**src/rtl/decode_nia_regfile.sv**
```systemverilog
// Decode-stage core: MIPS-I instruction decoder, next-instruction-address
// calculator and a 32x32 register file with three read ports and write bypass.
module decode_nia_regfile #(
  parameter string TAG = ""
) (
  input  logic        CLK,
  input  logic        RESET,
  input  logic [31:0] Instr,
  input  logic [31:0] Instr_PC,
  input  logic [31:0] Instr_PC_Plus4,
  input  logic [31:0] RegisterValue,
  input  logic        FWD_REQ_FREEZE,
  input  logic        comment1,
  input  logic [4:0]  RegA,
  input  logic [4:0]  RegB,
  input  logic [4:0]  RegC,
  output logic [31:0] DataA,
  output logic [31:0] DataB,
  output logic [31:0] DataC,
  input  logic [4:0]  WriteReg,
  input  logic [31:0] WriteData,
  input  logic        Write,
  output logic        Link,
  output logic        RegDest,
  output logic        Jump,
  output logic        Branch,
  output logic        MemRead,
  output logic        MemWrite,
  output logic        ALUSrc,
  output logic        RegWrite,
  output logic        JumpRegister,
  output logic        SignOrZero,
  output logic        Syscall,
  output logic [5:0]  ALUControl,
  output logic [31:0] NextInstructionAddress
);

  localparam int unsigned DATA_W = 32;
  localparam int unsigned NUM_REGS = 32;

  localparam logic [5:0] OP_SPECIAL = 6'h00;
  localparam logic [5:0] OP_REGIMM  = 6'h01;
  localparam logic [5:0] OP_J       = 6'h02;
  localparam logic [5:0] OP_JAL     = 6'h03;
  localparam logic [5:0] OP_BEQ     = 6'h04;
  localparam logic [5:0] OP_BNE     = 6'h05;
  localparam logic [5:0] OP_BLEZ    = 6'h06;
  localparam logic [5:0] OP_BGTZ    = 6'h07;
  localparam logic [5:0] OP_ADDI    = 6'h08;
  localparam logic [5:0] OP_ADDIU   = 6'h09;
  localparam logic [5:0] OP_SLTI    = 6'h0A;
  localparam logic [5:0] OP_SLTIU   = 6'h0B;
  localparam logic [5:0] OP_ANDI    = 6'h0C;
  localparam logic [5:0] OP_ORI     = 6'h0D;
  localparam logic [5:0] OP_XORI    = 6'h0E;
  localparam logic [5:0] OP_LUI     = 6'h0F;
  localparam logic [5:0] OP_LB      = 6'h20;
  localparam logic [5:0] OP_LH      = 6'h21;
  localparam logic [5:0] OP_LW      = 6'h23;
  localparam logic [5:0] OP_LBU     = 6'h24;
  localparam logic [5:0] OP_LHU     = 6'h25;
  localparam logic [5:0] OP_SB      = 6'h28;
  localparam logic [5:0] OP_SH      = 6'h29;
  localparam logic [5:0] OP_SW      = 6'h2B;
  localparam logic [5:0] OP_LL      = 6'h30;
  localparam logic [5:0] OP_SC      = 6'h38;

  localparam logic [5:0] FN_JR      = 6'h08;
  localparam logic [5:0] FN_JALR    = 6'h09;
  localparam logic [5:0] FN_SYSCALL = 6'h0C;

  localparam logic [4:0] RT_BLTZ    = 5'h00;
  localparam logic [4:0] RT_BGEZ    = 5'h01;
  localparam logic [4:0] RT_BLTZAL  = 5'h10;
  localparam logic [4:0] RT_BGEZAL  = 5'h11;

  localparam logic [5:0] ALU_ADDU   = 6'b100001;

  logic [5:0] op;
  logic [5:0] funct;
  logic [4:0] rt;

  assign op    = Instr[31:26];
  assign funct = Instr[5:0];
  assign rt    = Instr[20:16];

  // Debug-only inputs carry no function in hardware.
  logic unused_ok;
  assign unused_ok = ^{comment1, Instr_PC, (TAG == "")};

  // Instruction decode
  always_comb begin
    Link         = 1'b0;
    RegDest      = 1'b0;
    Jump         = 1'b0;
    Branch       = 1'b0;
    MemRead      = 1'b0;
    MemWrite     = 1'b0;
    ALUSrc       = 1'b0;
    RegWrite     = 1'b0;
    JumpRegister = 1'b0;
    SignOrZero   = 1'b0;
    Syscall      = 1'b0;
    ALUControl   = 6'b000000;

    case (op)
      OP_SPECIAL: begin
        // The all-zero word is treated as unsupported rather than SLL $0.
        if (Instr != 32'h0000_0000) begin
          case (funct)
            6'h00, 6'h02, 6'h03, 6'h04, 6'h06, 6'h07,
            6'h20, 6'h21, 6'h22, 6'h23, 6'h24, 6'h25,
            6'h26, 6'h27, 6'h2A, 6'h2B: begin
              RegDest    = 1'b1;
              RegWrite   = 1'b1;
              ALUControl = funct;
            end
            FN_JR: begin
              Jump         = 1'b1;
              JumpRegister = 1'b1;
              Branch       = 1'b1;
              ALUControl   = funct;
            end
            FN_JALR: begin
              Link         = 1'b1;
              RegDest      = 1'b1;
              Jump         = 1'b1;
              JumpRegister = 1'b1;
              Branch       = 1'b1;
              RegWrite     = 1'b1;
              ALUControl   = funct;
            end
            FN_SYSCALL: begin
              Syscall    = 1'b1;
              ALUControl = funct;
            end
            default: ;
          endcase
        end
      end
      OP_REGIMM: begin
        case (rt)
          RT_BLTZ, RT_BGEZ: begin
            Branch     = 1'b1;
            ALUControl = ALU_ADDU;
          end
          RT_BLTZAL, RT_BGEZAL: begin
            Branch     = 1'b1;
            Link       = 1'b1;
            RegWrite   = 1'b1;
            ALUControl = ALU_ADDU;
          end
          default: ;
        endcase
      end
      OP_J: begin
        Jump       = 1'b1;
        Branch     = 1'b1;
        ALUControl = ALU_ADDU;
      end
      OP_JAL: begin
        Jump       = 1'b1;
        Branch     = 1'b1;
        Link       = 1'b1;
        RegWrite   = 1'b1;
        ALUControl = ALU_ADDU;
      end
      OP_BEQ, OP_BNE, OP_BLEZ, OP_BGTZ: begin
        Branch     = 1'b1;
        ALUControl = ALU_ADDU;
      end
      OP_ADDI, OP_ADDIU, OP_SLTI, OP_SLTIU: begin
        ALUSrc     = 1'b1;
        RegWrite   = 1'b1;
        SignOrZero = 1'b1;
        case (op)
          OP_ADDI:  ALUControl = 6'b100000;
          OP_ADDIU: ALUControl = 6'b100001;
          OP_SLTI:  ALUControl = 6'b101010;
          default:  ALUControl = 6'b101011;
        endcase
      end
      OP_ANDI, OP_ORI, OP_XORI, OP_LUI: begin
        ALUSrc   = 1'b1;
        RegWrite = 1'b1;
        case (op)
          OP_ANDI: ALUControl = 6'b100100;
          OP_ORI:  ALUControl = 6'b100101;
          OP_XORI: ALUControl = 6'b100110;
          default: ALUControl = 6'b001111;
        endcase
      end
      OP_LB, OP_LH, OP_LW, OP_LBU, OP_LHU: begin
        MemRead    = 1'b1;
        ALUSrc     = 1'b1;
        RegWrite   = 1'b1;
        SignOrZero = 1'b1;
        ALUControl = ALU_ADDU;
      end
      OP_SB, OP_SH, OP_SW: begin
        MemWrite   = 1'b1;
        ALUSrc     = 1'b1;
        SignOrZero = 1'b1;
        ALUControl = ALU_ADDU;
      end
      // LL/SC are routed to the syscall path for emulation by the ID stage.
      OP_LL: begin
        Syscall    = 1'b1;
        MemRead    = 1'b1;
        RegWrite   = 1'b1;
        ALUControl = 6'b101000;
      end
      OP_SC: begin
        Syscall    = 1'b1;
        MemWrite   = 1'b1;
        RegWrite   = 1'b1;
        ALUControl = 6'b110110;
      end
      default: ;
    endcase
  end

  // Next instruction address; a forwarding freeze holds the sequential path.
  logic [31:0] branch_offset;
  assign branch_offset = {{14{Instr[15]}}, Instr[15:0], 2'b00};

  always_comb begin
    NextInstructionAddress = Instr_PC_Plus4;
    if (FWD_REQ_FREEZE) begin
      NextInstructionAddress = Instr_PC_Plus4;
    end else if (Jump && JumpRegister) begin
      NextInstructionAddress = RegisterValue;
    end else if (Jump) begin
      NextInstructionAddress = {Instr_PC_Plus4[31:28], Instr[25:0], 2'b00};
    end else if (Branch) begin
      NextInstructionAddress = DATA_W'(Instr_PC_Plus4 + branch_offset);
    end
  end

  // Register file storage
  logic [DATA_W-1:0] regs [NUM_REGS];
  logic              wr_en;

  assign wr_en = Write && RESET && (WriteReg != 5'd0);

  always_ff @(posedge CLK or negedge RESET) begin
    if (!RESET) begin
      for (int i = 0; i < int'(NUM_REGS); i++) begin
        regs[i] <= '0;
      end
    end else if (wr_en) begin
      regs[WriteReg] <= WriteData;
    end
  end

  function automatic logic [DATA_W-1:0] read_port(input logic [4:0] addr);
    if (addr == 5'd0) begin
      return '0;
    end else if (wr_en && (WriteReg == addr)) begin
      return WriteData;
    end else begin
      return regs[addr];
    end
  endfunction

  assign DataA = read_port(RegA);
  assign DataB = read_port(RegB);
  assign DataC = read_port(RegC);

endmodule

```
**config.mk**
```make
export PLATFORM = asap7
export DESIGN_NAME = decode_nia_regfile
export DESIGN_NICKNAME = d
export VERILOG_FILES = /design/src/rtl/decode_nia_regfile.sv
export SDC_FILE = /design/constraint.sdc
export NUM_CORES = 2
export LEC_CHECK = 0
export BUFFER_PORTS_ARGS = -buffer_cell BUFx4_ASAP7_75t_R
export CAP_MARGIN = 15
export CORE_UTILIZATION = 40
export CORNER = BC
export CTS_CLUSTER_SIZE = 8
export DETAILED_ROUTE_END_ITERATION = 16
export PLACE_DENSITY = 0.65
export SYNTH_ARGS = -nofsm -noshare
export SYNTH_HDL_FRONTEND = slang
export SYNTH_SLANG_ARGS = --single-unit
```
**constraint.sdc**
```tcl
# times in ps, capacitances in fF
create_clock -name CLK -period 400 [get_ports CLK]
set_input_delay 20 -clock CLK [delete_from_list [all_inputs] [get_ports CLK]]
set_output_delay 20 -clock CLK [all_outputs]
set_load 2 [all_outputs]
```
==> results_dict.tcl <==
set metrics [dict create \
    outcome "complete, but fails checks" \
    violations "negative setup slack" \
    drc 0 \
    max-slew-margin-rel 0.0529 \
    combPwrFrac 0.292 \
    rsz0062_at_grt "true" \
    start_kind "primary input" \
    hpwl_um 26600 \
    worst_r2r_startpoint "regs[772]" \
    grt_pass1_wl_um 58100 \
    die_w_um 55.6 \
    hold_ws_ps 21.0 \
    fin_area_mm2 0.00128 \
    biggestRegsByFlops "regs x992" \
    min_path_cells 5 \
    wl_um 42400 \
    leakagePower_nw 730 \
    clk_latency_ps 98 \
    vias 103000 \
    cts_tree "done" \
    hold_violations 0 \
    cp-end-kind "output pin" \
    power_density_mw_per_mm2 13500 \
    clock.fmax_ghz 2.34 \
    synth-compound-area-share 0.302 \
    rows 198 \
    ys_top_cells_by_area "DFFASRHQNx1, OA211x2, AO21x1" \
    grt_overflow 0 \
    required_ps 380 \
    cts_buffers 141 \
    die_area_mm2 0.00309 \
    synth_fa_ha_area_frac 0.00121 \
    ys.flop_type "DFFASRHQNx1" \
    avgSynthCellArea_um2 0.119 \
    clock-sinks 992 \
    globalplace.congestion 0.622 \
    wl_per_cell_um 3.81 \
    drt_iter0_markers 3361 \
    dp_worst_setup_slack_ps -5.56 \
    top_level_ports 330 \
    vdd_drop_max_v 0.00879 \
    hold_path_class "in2reg" \
    initial_core_util 0.402 \
    synth_xor_area_frac 0.00797 \
    cts_setup_buffers 0 \
    r2r_setup_slack_ps 291 \
    period_share 1.07 \
    cap_violations 0 \
    finalSetupViolCount 6 \
    p_seq_frac 0.320 \
    grt_start_max_net_pins 110 \
    rr_worst_depth 3 \
    critPathKind "in2out" \
    dpl-instance-area_mm2 0.00120 \
    synthArstFlopShare 1.00 \
    netlist_area_mm2 0.00115 \
    synth-seq-cells 992 \
    final_util 0.448 \
    worstHoldStart "WriteData[18]" \
    ys_types 43 \
    fin_cells 11100 \
    top_register "regs" \
    worstPathMaxFanout 77 \
    cp.arrival_ps 407 \
    fill_cells 13900 \
    antenna_cells 0 \
    clk_path_buf_depth 3 \
    cts-root-buf "BUFx16f" \
    hold_end "regs[722]" \
    drive_gt1_frac 0.267 \
    seq_area_frac_synth 0.327 \
    ys_warn_count 1 \
    finalMaxSlewViolations 0 \
    firstDrtPassIters 8 \
    avgViaCountPerCell 9.28 \
    die_h_um 55.6 \
    grt_usage 0.157 \
    h-tree-depth 4 \
    r2r_end "regs[772]" \
    io_buffers 296 \
    place_inst 10800 \
    first_global_vias 85300 \
    switching_power_mw 5.22 \
    areaGrowthSynthToFinish_pct 11.5 \
    min_period_ps 427 \
    netlist_instances 9638 \
    netlist.top_cell.by_area "DFFASRHQNx1" \
    path_clk_slew_ps 8 \
    nets 10700 \
    ant_nets 0 \
    synth_comb_area_leader "compound AO/OA/AOI/OAI gates" \
    largest_reg_flops 992 \
    final.setup_skew_ps 0 \
    swShare 0.301 \
    p_int_mw 12.1 \
    setup_tns_ps -82.2 \
    yosys.area.top_type_share 0.327 \
    setup_slack_ps -27.0 \
    clkPwrFrac 0.388 \
    worst_pin_slew_ps 303 \
    synthSimpleGateAreaFrac 0.269 \
    coreArea_mm2 0.00286 \
    total_power_mw 17.3 \
]
synthesized netlist by cell type (9+ instances only):
cell type	n
OR5x1	12
MAJx2	9
AO21x1	1480
OR3x1	612
OA21x2	222
AO221x1	66
OR4x1	19
AO22x1	11
OA211x2	1386
BUFx2	1009
NAND2x1	1386
INVx1	712
XNOR2x2	34
XOR2x2	22
AND2x2	95
AND3x1	203
AND5x1	12
OR2x2	41
NOR2x1	1108
OAI21x1	38
AO33x2	34
DFFASRHQNx1	992
AOI21x1	13
AOI211x1	9
AO32x1	49
AND4x1	19
worst max-delay path, stage by stage:
cell and delay, ps:
BUFx12 18, BUFx12f 47, OA211x2 68, OR3x1 22
AO33x2 27, OA21x2 21, AO21x1 24, BUFx4 25
cell families after synthesis:
| logic type | count (synthesis) |
|---|---|
| DFF | 992 |
| AOI/OAI and AO/OA | 3335 |
| and+or+nand+nor | 3516 |
| xor gates and xnor gates | 57 |
| adders and majority gates | 10 |
| other | 1 |
| buffers and inverters | 1727 |
power by group through the flow:
| stage | Clock [mW] | Sequential (mW) | Combinational (mW) |
|---|---|---|---|
| finish | 6.72 | 5.54 | 5.06 |
| global route | 6.88 | 5.58 | 5.21 |
| CTS | 6.72 | 5.52 | 4.96 |
| detailed placement | 0 | 5.57 | 4.88 |
| global placement | 0 | 5.56 | 4.83 |
| floorplan | 0 | 5.46 | 4.15 |
routing by layer:
metal	GRT usage	vias to the layer above	routed length (um)
M1	-	34100	-
M2	0.346	57100	12700
M3	0.308	11000	19700
M4	0.0793	1176	8240
M5	0.0381	40	1660
M6	0.000415	10	34
M7	0.000764	-	26
placed cells by master, fill, tap and decap left out, types with 6 or more instances in the layout:
cell         instances
AND2x2              95
AND3x1             196
AND3x2               8
AND4x1              16
AND5x1              11
AO21x1            1480
AO221x1             66
AO22x1              11
AO32x1              49
AO33x2              34
AOI211x1             9
AOI21x1             13
BUFx2              148
BUFx24             145
BUFx3              201
BUFx4              290
BUFx6f             123
DFFASRHQNx1        992
INVx1              702
INVx3                8
MAJx2                9
NAND2x1           1386
NOR2x1            1108
OA211x2           1386
OA21x2             222
OA222x2              8
OA22x2               6
OAI21x1             38
OR2x2               41
OR3x1              612
OR4x1               19
OR5x1               12
TIEHIx1            992
XNOR2x2             34
XOR2x2              22
repair_timing:
action / 4_1_cts / 5_1_grt
endpoints found under the setup margin: 1 / 11
resized for setup: 1 / 8
gates cloned: 0 / 0
hold buffers: 148 / 0
hold endpoints to repair: 1276 / 0
pin swaps: 0 / 2
area by class of cell:
cell class | instances | area, um^2 | share of cell area
timing repair buffer | 771 | 78.0 | 0.0609
multi-input combinational | 6918 | 668 | 0.521
inverter | 712 | 31.5 | 0.0246
clock buffer | 145 | 63.3 | 0.0494
clock inverter | 11 | 3.47 | 0.00271
tie | 992 | 43.4 | 0.0339
tap | 596 | 17.4 | 0.0136
sequential | 992 | 376 | 0.294
worst max-delay path by stage:
| stage | depth (start not counted) | end | startpoint |
|---|---|---|---|
| final | 8 | DataB[1] | RegB[0] |
| after global routing | 8 | DataB[0] | RegB[0] |
| after CTS | 10 | DataB[30] | RegB[0] |
| after detailed placement | 10 | DataB[30] | RegB[0] |
| after global placement | 10 | DataB[30] | RegB[0] |
| after floorplan | 12 | NextInstructionAddress[26] | Instr[0] |
Note: power is estimated with default switching activity, not from simulation.
